### src/rtl/pi_share_sched_pkg.sv
// Shared types and constants for the time-shared PI scheduler.
package pi_share_sched_pkg;

   typedef enum logic [1:0] {
      S_IDLE = 2'd0,
      S_ERR  = 2'd1,
      S_MAC  = 2'd2,
      S_WB   = 2'd3
   } state_e;

   localparam int FRAC_DEFAULT = 8;
   // Headroom above W+GW so Kp*diff + Ki*err never wraps.
   localparam int MAC_GUARD    = 2;

endpackage

### src/rtl/pi_share_sched_mac.sv
// Registered PI multiply-accumulate: (kp*diff + ki*err) >>> FRAC, floor rounding.
module pi_share_sched_mac
   import pi_share_sched_pkg::*;
#(
   parameter  int W    = 32,
   parameter  int GW   = 16,
   parameter  int FRAC = FRAC_DEFAULT,
   localparam int PW   = W + GW + MAC_GUARD
) (
   input  logic                 clk,
   input  logic                 rst_n,
   input  logic                 load_i,
   input  logic [GW-1:0]        kp_i,
   input  logic [GW-1:0]        ki_i,
   input  logic signed [W-1:0]  err_i,
   input  logic signed [W-1:0]  diff_i,
   output logic signed [PW-1:0] delta_o
);

   logic signed [PW-1:0] kp_s, ki_s, err_s, diff_s, acc_s;
   logic signed [PW-1:0] delta_d, delta_q;

   always_comb begin
      kp_s    = {{(PW-GW){1'b0}}, kp_i};
      ki_s    = {{(PW-GW){1'b0}}, ki_i};
      err_s   = {{(PW-W){err_i[W-1]}}, err_i};
      diff_s  = {{(PW-W){diff_i[W-1]}}, diff_i};
      acc_s   = kp_s * diff_s + ki_s * err_s;
      delta_d = acc_s >>> FRAC;
   end

   always_ff @(posedge clk or negedge rst_n) begin
      if (!rst_n) begin
         delta_q <= '0;
      end else if (load_i) begin
         delta_q <= delta_d;
      end
   end

   assign delta_o = delta_q;

endmodule

### src/rtl/pi_share_sched.sv
// Round-robin time-sharing of one incremental PI engine across N_CH channels,
// with per-channel capture buffers, state bank and clamped integrators.
module pi_share_sched
   import pi_share_sched_pkg::*;
#(
   parameter  int                N_CH  = 2,
   parameter  int                W     = 32,
   parameter  int                GW    = 16,
   parameter  int                FRAC  = FRAC_DEFAULT,
   parameter  logic signed [W-1:0] U_MAX = {1'b0, {(W-1){1'b1}}},
   parameter  logic signed [W-1:0] U_MIN = {1'b1, {(W-1){1'b0}}},
   localparam int                CW    = (N_CH > 1) ? $clog2(N_CH) : 1
) (
   input  logic                 clk,
   input  logic                 rst_n,
   input  logic [N_CH-1:0]      en_i,
   input  logic [N_CH-1:0]      clr_i,
   input  logic [N_CH-1:0]      s_valid,
   input  logic [N_CH*W-1:0]    s_data,
   input  logic [N_CH*W-1:0]    ref_i,
   input  logic [N_CH*GW-1:0]   kp_i,
   input  logic [N_CH*GW-1:0]   ki_i,
   output logic                 y_valid,
   output logic [CW-1:0]        y_ch,
   output logic [W-1:0]         y_data,
   output logic [N_CH*W-1:0]    uk_o,
   output logic [N_CH-1:0]      sat_o,
   output logic [N_CH-1:0]      ovf_o,
   output logic                 busy_o
);

   localparam int unsigned NC = N_CH;
   localparam int          PW = W + GW + MAC_GUARD;
   localparam logic signed [PW:0] UMAX_W = {{(PW+1-W){U_MAX[W-1]}}, U_MAX};
   localparam logic signed [PW:0] UMIN_W = {{(PW+1-W){U_MIN[W-1]}}, U_MIN};

   function automatic logic signed [W-1:0] sat_w(input logic signed [W:0] v);
      if (v[W] != v[W-1]) begin
         return v[W] ? {1'b1, {(W-1){1'b0}}} : {1'b0, {(W-1){1'b1}}};
      end
      return v[W-1:0];
   endfunction

   state_e               state_q, state_d;
   logic [N_CH-1:0]      pend_q, ovf_q, sat_q;
   logic signed [W-1:0]  pbuf_q [N_CH];
   logic signed [W-1:0]  u_q    [N_CH];
   logic signed [W-1:0]  ep_q   [N_CH];
   logic [CW-1:0]        ptr_q, ptr_d, g_q;
   logic signed [W-1:0]  x_q, err_q, diff_q;
   logic [GW-1:0]        kp_q, ki_q;
   logic                 kill_q, kill_d;
   logic                 y_valid_q;
   logic [CW-1:0]        y_ch_q;
   logic signed [W-1:0]  y_data_q;

   logic signed [W-1:0]  ref_a [N_CH];
   logic signed [W-1:0]  sd_a  [N_CH];
   logic [GW-1:0]        kp_a  [N_CH];
   logic [GW-1:0]        ki_a  [N_CH];
   logic [N_CH-1:0]      req;
   logic                 gnt_any, grant_now, kill_eff, wb_fire, clamped;
   logic [CW-1:0]        gnt_idx;
   int unsigned          rr_idx;
   logic signed [W-1:0]  err_c, diff_c, u_new;
   logic signed [PW-1:0] delta;
   logic signed [PW:0]   sum_w;

   always_comb begin
      uk_o = '0;
      for (int unsigned c = 0; c < NC; c++) begin
         ref_a[c]          = ref_i[c*W +: W];
         sd_a[c]           = s_data[c*W +: W];
         kp_a[c]           = kp_i[c*GW +: GW];
         ki_a[c]           = ki_i[c*GW +: GW];
         uk_o[c*W +: W]    = u_q[c];
      end
   end

   // A channel being cleared this cycle is never granted.
   always_comb begin
      req     = pend_q & en_i & ~clr_i;
      gnt_any = 1'b0;
      gnt_idx = '0;
      rr_idx  = 0;
      for (int unsigned k = 0; k < NC; k++) begin
         rr_idx = (k + 32'(ptr_q)) % NC;
         if (!gnt_any && req[rr_idx]) begin
            gnt_any = 1'b1;
            gnt_idx = CW'(rr_idx);
         end
      end
      grant_now = gnt_any && (state_q == S_IDLE || state_q == S_WB);
      ptr_d     = CW'((32'(gnt_idx) + 32'd1) % NC);
   end

   always_comb begin
      err_c    = sat_w({ref_a[g_q][W-1], ref_a[g_q]} - {x_q[W-1], x_q});
      diff_c   = sat_w({err_c[W-1], err_c} - {ep_q[g_q][W-1], ep_q[g_q]});
      sum_w    = {{(PW+1-W){u_q[g_q][W-1]}}, u_q[g_q]} + {delta[PW-1], delta};
      clamped  = 1'b1;
      if (sum_w > UMAX_W) begin
         u_new = U_MAX;
      end else if (sum_w < UMIN_W) begin
         u_new = U_MIN;
      end else begin
         u_new   = sum_w[W-1:0];
         clamped = 1'b0;
      end
      kill_eff = kill_q | clr_i[g_q];
      wb_fire  = (state_q == S_WB) && !kill_eff;
   end

   always_comb begin
      state_d = state_q;
      kill_d  = kill_q;
      case (state_q)
         S_IDLE: begin
            kill_d = 1'b0;
            if (grant_now) state_d = S_ERR;
         end
         S_ERR: begin
            state_d = S_MAC;
            kill_d  = kill_eff;
         end
         S_MAC: begin
            state_d = S_WB;
            kill_d  = kill_eff;
         end
         S_WB: begin
            kill_d  = 1'b0;
            state_d = grant_now ? S_ERR : S_IDLE;
         end
         default: state_d = S_IDLE;
      endcase
   end

   always_ff @(posedge clk or negedge rst_n) begin
      if (!rst_n) begin
         state_q   <= S_IDLE;
         kill_q    <= 1'b0;
         ptr_q     <= '0;
         g_q       <= '0;
         x_q       <= '0;
         err_q     <= '0;
         diff_q    <= '0;
         kp_q      <= '0;
         ki_q      <= '0;
         y_valid_q <= 1'b0;
         y_ch_q    <= '0;
         y_data_q  <= '0;
      end else begin
         state_q   <= state_d;
         kill_q    <= kill_d;
         y_valid_q <= wb_fire;
         if (grant_now) begin
            g_q   <= gnt_idx;
            x_q   <= pbuf_q[gnt_idx];
            ptr_q <= ptr_d;
         end
         if (state_q == S_ERR) begin
            err_q  <= err_c;
            diff_q <= diff_c;
            kp_q   <= kp_a[g_q];
            ki_q   <= ki_a[g_q];
         end
         if (wb_fire) begin
            y_ch_q   <= g_q;
            y_data_q <= u_new;
         end
      end
   end

   // Capture coinciding with a grant of the same channel refills the buffer without overflow.
   always_ff @(posedge clk or negedge rst_n) begin
      if (!rst_n) begin
         pend_q <= '0;
         ovf_q  <= '0;
         sat_q  <= '0;
         for (int unsigned c = 0; c < NC; c++) begin
            pbuf_q[c] <= '0;
            u_q[c]    <= '0;
            ep_q[c]   <= '0;
         end
      end else begin
         for (int unsigned c = 0; c < NC; c++) begin
            if (clr_i[c]) begin
               pend_q[c] <= 1'b0;
               ovf_q[c]  <= 1'b0;
               sat_q[c]  <= 1'b0;
               u_q[c]    <= '0;
               ep_q[c]   <= '0;
            end else begin
               if (!en_i[c]) begin
                  pend_q[c] <= 1'b0;
               end else if (s_valid[c]) begin
                  pbuf_q[c] <= sd_a[c];
                  pend_q[c] <= 1'b1;
                  if (pend_q[c] && !(grant_now && gnt_idx == CW'(c))) ovf_q[c] <= 1'b1;
               end else if (grant_now && gnt_idx == CW'(c)) begin
                  pend_q[c] <= 1'b0;
               end
               if (wb_fire && g_q == CW'(c)) begin
                  u_q[c]   <= u_new;
                  ep_q[c]  <= err_q;
                  sat_q[c] <= clamped;
               end
            end
         end
      end
   end

   pi_share_sched_mac #(
      .W    (W),
      .GW   (GW),
      .FRAC (FRAC)
   ) u_mac (
      .clk     (clk),
      .rst_n   (rst_n),
      .load_i  (state_q == S_MAC),
      .kp_i    (kp_q),
      .ki_i    (ki_q),
      .err_i   (err_q),
      .diff_i  (diff_q),
      .delta_o (delta)
   );

   assign y_valid = y_valid_q;
   assign y_ch    = y_ch_q;
   assign y_data  = y_data_q;
   assign sat_o   = sat_q;
   assign ovf_o   = ovf_q;
   assign busy_o  = (state_q != S_IDLE);

endmodule

### config.mk
export PLATFORM = ihp-sg13g2
export DESIGN_NAME = pi_share_sched
export DESIGN_NICKNAME = d
export VERILOG_FILES = /design/src/rtl/pi_share_sched_pkg.sv /design/src/rtl/pi_share_sched_mac.sv /design/src/rtl/pi_share_sched.sv
export SDC_FILE = /design/constraint.sdc
export NUM_CORES = 2
export LEC_CHECK = 0
export BUFFER_PORTS_ARGS = -buffer_cell sg13g2_buf_2
export CAP_MARGIN = 25
export CORE_ASPECT_RATIO = 2
export CORE_UTILIZATION = 67
export CTS_BUF_LIST = sg13g2_buf_4 sg13g2_buf_8
export CTS_CLUSTER_SIZE = 7
export DETAILED_ROUTE_END_ITERATION = 6
export PLACE_DENSITY = 0.84
export SETUP_SLACK_MARGIN = 0.3
export SLEW_MARGIN = 20
export SYNTH_ARGS = -nofsm -noshare
export SYNTH_HDL_FRONTEND = slang
export SYNTH_SLANG_ARGS = --single-unit
### constraint.sdc
create_clock -name clk -period 6.8 [get_ports clk]
set_clock_uncertainty 0.2 [all_clocks]
set_input_delay 0 -clock clk [delete_from_list [all_inputs] [get_ports clk]]
set_output_delay 0 -clock clk [all_outputs]
set_load 0.05 [all_outputs]
======== Word level (Yosys, flattened, before mapping) ========
Cells that the tools add are included.
operators by class
  add/subtract/negate cells ............... 6
  multipliers ............................. 2
  order comparisons ....................... 7
  equal/unequal tests ..................... 8
  multiplexer cells ....................... 72
  bitwise operators ....................... 10
  reduce and logical (&&, ||, !) cells .... 30
operator list
  cell                    number
  $mux W32                28
  $mul A17 B32 Y49        2
  $mux W16                6
  $sub A32 B32 Y33        2
  $add A49 B49 Y50        1
  $add A32 B42 Y43        1
  $gt A43 B32 Y1 const B  1
  $lt A43 B32 Y1 const B  1
  $mux W1                 35
  $reduce_bool A2 Y1      9
  $reduce_and A3 Y1       4
  $logic_and A1 B1 Y1     9
  $ne A4 B1 Y1 const B    2
  $pmux W2 S4             1
  $lt A1 B2 Y1 const B    3
  $and A2 B2 Y2           2
  $eq A2 B2 Y1 const B    2
  $ge A2 B2 Y1 const B    2
  $logic_not A1 Y1        4
  $not A1 Y1              4
  $not A1 Y2              2
  $reduce_or A2 Y1        2
  $eq A2 B1 Y1 const B    1
  $logic_not A2 Y1        1
  9 further kinds         10
storage, ports and cells
  bits in registers ....................... 407
  input port bits ......................... 200
  output and inout bits ................... 103
  logic and storage cells ................. 160

======== Logic depth before layout (Yosys ltp) ========
  depth after elaboration ................. 16
  depth in mapped cells ................... 51
  mapped depth without buffers ............ 36

======== Hierarchy ========
Synthesis repeated with hierarchy kept, for this count alone.
second synthesis, totals
  cell total of the unflattened synthesis .. 12,255
  area total of the unflattened synthesis .. 141,789.2 sq um
by module, submodules not included
  module              times used  cells each  area an instance (sq um)  seq. area each (sq um)
  pi_share_sched_mac  1           9,328       98,322.1                  2,057.5
  pi_share_sched      1           2,927       43,467.1                  17,880.9

======== Worst setup path before layout ========
Ideal clock, no wire load.
  path type ............................... reg-to-reg
  from .................................... reg g_q
  to ...................................... reg diff_q[25]
  library setup time ...................... 120 ps
  arrival time ............................ 5,149 ps
  data required time ...................... 6,480 ps
  setup slack ............................. 1,331 ps
  stages on the path, launching flop included .. 51
  path buffers ............................ 15
  clock period less this slack ............ 5,469 ps
  cell sequence ........................... dfrbpq_1 > buf_8 > buf_8 > mux2_1 > o21ai_1 > a21oi_1 > a21o_1 > a21oi_1 > o21ai_1 > nand4_1 > a221oi_1 > buf_2 > a21o_1 > buf_2 > o21ai_1 > buf_4 > a21oi_1 > buf_4 > (+15 left out) > or4_1 > a21oi_1 > a21o_1 > o21ai_1 > buf_2 > a221oi_1 > or3_1 > buf_2 > a21o_1 > o21ai_1 > or2_1 > buf_2 > and2_1 > a21oi_1 > buf_2 > buf_8 > nand2b_1 > nand3_1
between the ends
  word-level cells in the longest chain between the ends .. 12
  elaborated cells on any way between the ends .. 19
  those cells by class .................... 2 x add/sub; 2 x eq/ne; 14 x mux; 1 x bitwise
RTL lines
  element                                          RTL line                                    text
  start: declaration                               pi_share_sched.sv:49                        logic [CW-1:0] ptr_q, ptr_d, g_q;
  start signal: assignment                         pi_share_sched.sv:157                       g_q <= gnt_idx;
  $not A1 Y2 (implied by the code) *               pi_share_sched.sv:98, pi_share_sched.sv:99
  $mux W32 (implied by the code) (3 in series)     pi_share_sched.sv:98                        err_c = sat_w({ref_a[g_q][W-1], ref_a[g_q]} - {x_q[W-1], x_q});
  $sub A32 B32 Y33                                 pi_share_sched.sv:98
  $mux W32 / $ne A1 B1 Y1 (equally long branches)  pi_share_sched.sv:39, pi_share_sched.sv:38
  $mux W32 / $mux W1 (equally long branches)       pi_share_sched.sv:38                        if (v[W] != v[W-1]) begin
  $mux W32                                         pi_share_sched.sv:41                        return v[W-1:0];
  $sub A32 B32 Y33 *                               pi_share_sched.sv:99                        diff_c = sat_w({err_c[W-1], err_c} - {ep_q[g_q][W-1], ep_q[g_q]});
  $mux W32 / $ne A1 B1 Y1 (equally long branches)  pi_share_sched.sv:39, pi_share_sched.sv:38
  $mux W32 / $mux W1 (equally long branches)       pi_share_sched.sv:38
  $mux W32 *                                       pi_share_sched.sv:41
  end signal: assignment                           pi_share_sched.sv:163                       diff_q <= diff_c;
  end: declaration                                 pi_share_sched.sv:50                        logic signed [W-1:0] x_q, err_q, diff_q;
Mark *: on every way between the ends. The rest lies on a longest branch, timed or not. The select of a mux whose other input is x is not followed.
A chain may end at the register's enable or synchronous reset.

======== Worst setup path after layout ========
  from .................................... reg g_q
  to ...................................... reg diff_q[17]
Same word-level chain as after synthesis.

==> metrics.csv <==
metric,value,unit
status,finished with violations,
violations,max-fanout violations,
fin_cells,12520,
area_delta_synth_final,7.215,%
synth.cell_area,134300,sq um
htree_levels,4,
cp_slowest_stage_delay,0.41,ns
hold_viol,0,
place_inst,11610,
multi_input_area,99420,sq um
antenna_left,0,
setup_viol,0,
ios,303,
gp_congestion,0.6210,
cts_max_path_buffers,3,
crit_path_max_fanout,8,
setup.worst_path.end_class,register,
cp.required,6.88,ns
dr.pass1.iters,6,
hold-worst-slack,0.09028,ns
critPathKind,register to register,
arrival,6.76,ns
wl_per_cell,32.04,microns
regArea,20030,sq um
worstMarginPinSlew,0.7180,ns
drt_iter0_drc,10450,
grt_max_degree,17,
die-height,668.1,microns
overflow,0,
ctsRootBufferMaster,buf_8,
synth_ff_type,dfrbpq_1,
coreArea,199400,sq um
grt_use_total,0.2058,
synth_cell_types,40,
final_cell_area,143900,sq um
portBuffers,302,
tap_cells,0,
max-cap-violations,0,
rsz0062_at_grt,yes,
fin_crit,6.682,ns
clk_pin_slew_worst_paths,0.04,ns
max_freq,149.7,MHz
setup_tns,0,ns
grt_pass1_vias,74390,
clk_latency,0.44,ns
hold_class,input port to register,
placedInstanceArea,130900,sq um
drcViolationCount,0,
crit_slowest_cell,dlygate4sd3_1,
cp-start-kind,register,
final.period_utilization,0.9826,
die_x,351.5,microns
antenna_found_initial,1,
seq_area_frac_synth,0.1485,
synth_seq_cells,407,
synth.avg_cell_area,11.47,sq um
vias_per_cell,7.122,
dp_hpwl,302700,microns
layout-drive-gt1-share,0.07759,
final_cell_mix,"nand2_1, xnor2_1, o21ai_1",
syn_inst,11710,
fanout_violations,2,
syn-num-nets,11910,
die_area,234800,sq um
rows,167,
start_util,0.6734,
finalNetCount,12710,
synth_warnings,1,
cts_tree,built,
routed_wl,401100,microns
cts_buffers,77,
layout_commonest_cell,nand2_1,
slew_violations,0,
num-fill-cells,9342,
vias,89150,
grt_pass1_wl,560400,microns
slew-limit-headroom,0.7137,
cts_sinks,407,
==> metrics by stage <==
step / utilization / setup WS [ns]
finish: 0.7220 / 0.1183
global route: 0.7219 / 0.01628
CTS: 0.6971 / 0.2767
detailed placement: 0.6567 / -0.01941
global placement: 0.6567 / 0.1832
floorplan: - / 1.331
==> registers in the layout (all words and copies together), names as in the netlist, 16 cells and up <==
signal and cells:
ep_q 64, kp_q 16, y_data 32, uk_o 64, pbuf_q 64, err_q 32
ki_q 16, u_mac.delta_o 42, x_q 32, diff_q 32
==> cell usage after synthesis, types with 157 or more instances <==
cell	instances	area, sq um
dfrbpq_1	407	19940
o21ai_1	1323	12000
a21o_1	257	3264
inv_1	346	1883
nand2b_1	314	2849
buf_2	188	1706
or2_1	250	2268
nor2_1	636	4616
xnor2_1	1619	23500
buf_1	981	7120
nand3_1	239	2168
nand2_1	1951	14160
a21oi_1	690	6260
nor2b_1	157	1424
and2_1	334	3030
xor2_1	550	7983
a22oi_1	348	3775
nand4_1	200	2177
mux2_1	165	2994
==> routing by layer <==
metal	vias up	GRT usage	wire length (microns)
Metal1	40240	-	-
Metal2	39690	0.5116	171600
Metal3	8798	0.2063	115000
Metal4	424	0.1462	112900
Metal5	-	0.0003522	1443
==> critical path: cells and delay by family (launching register included) <==
family / cells / cell delay, ns
compound gates: 16 / 2.49
xor+xnor: 2 / 0.31
buf+inv: 4 / 0.71
flops: 1 / 0.26
mux: 1 / 0.24
simple gates: 15 / 2.29
==> cell families after synthesis <==
family                 count (synthesis)  share of synthesized area
AND/OR/NAND/NOR                     4472                     0.2769
AO/OA/AOI/OAI                       2737                     0.2013
multiplexers                         165                    0.02230
XOR/XNOR                            2169                     0.2345
buffers and inverters               1757                     0.1164
flip-flops                           407                     0.1485
==> final timing paths <==
path,startpoint,end,slack (ns),cells after the start
min reg2reg,sat_o[0],sat_o[0],0.09,2
min,kp_i[31],kp_q[15],0.09,5
max reg2reg,g_q,diff_q[17],0.12,38
min in group asynchronous,rst_n,y_data[6],0.14,2
max in group asynchronous,rst_n,pbuf_q[23],4.35,8
max,g_q,diff_q[17],0.12,38
==> final cells by class <==
cell class | instances | area share
Multi-Input combinational cell | 9543 | 0.6907
Timing Repair Buffer | 2129 | 0.1432
Clock inverter | 6 | 0.0002773
Antenna cell | 3 | 0.0001134
Clock buffer | 82 | 0.01344
Inverter | 347 | 0.01313
Sequential cell | 407 | 0.1391
==> timing repair <==
item | CTS | global route
setup buffers | 101 | 406
hold buffers | 306 | 2
pin swaps | 60 | 354
resized for setup | 18 | 361
hold endpoints to repair | 163 | 1
setup endpoints to repair | 59 | 136
Power is left out: the tool's default activity adds up to more than one toggle a clock period on the data nets, which glitch-free logic cannot reach.
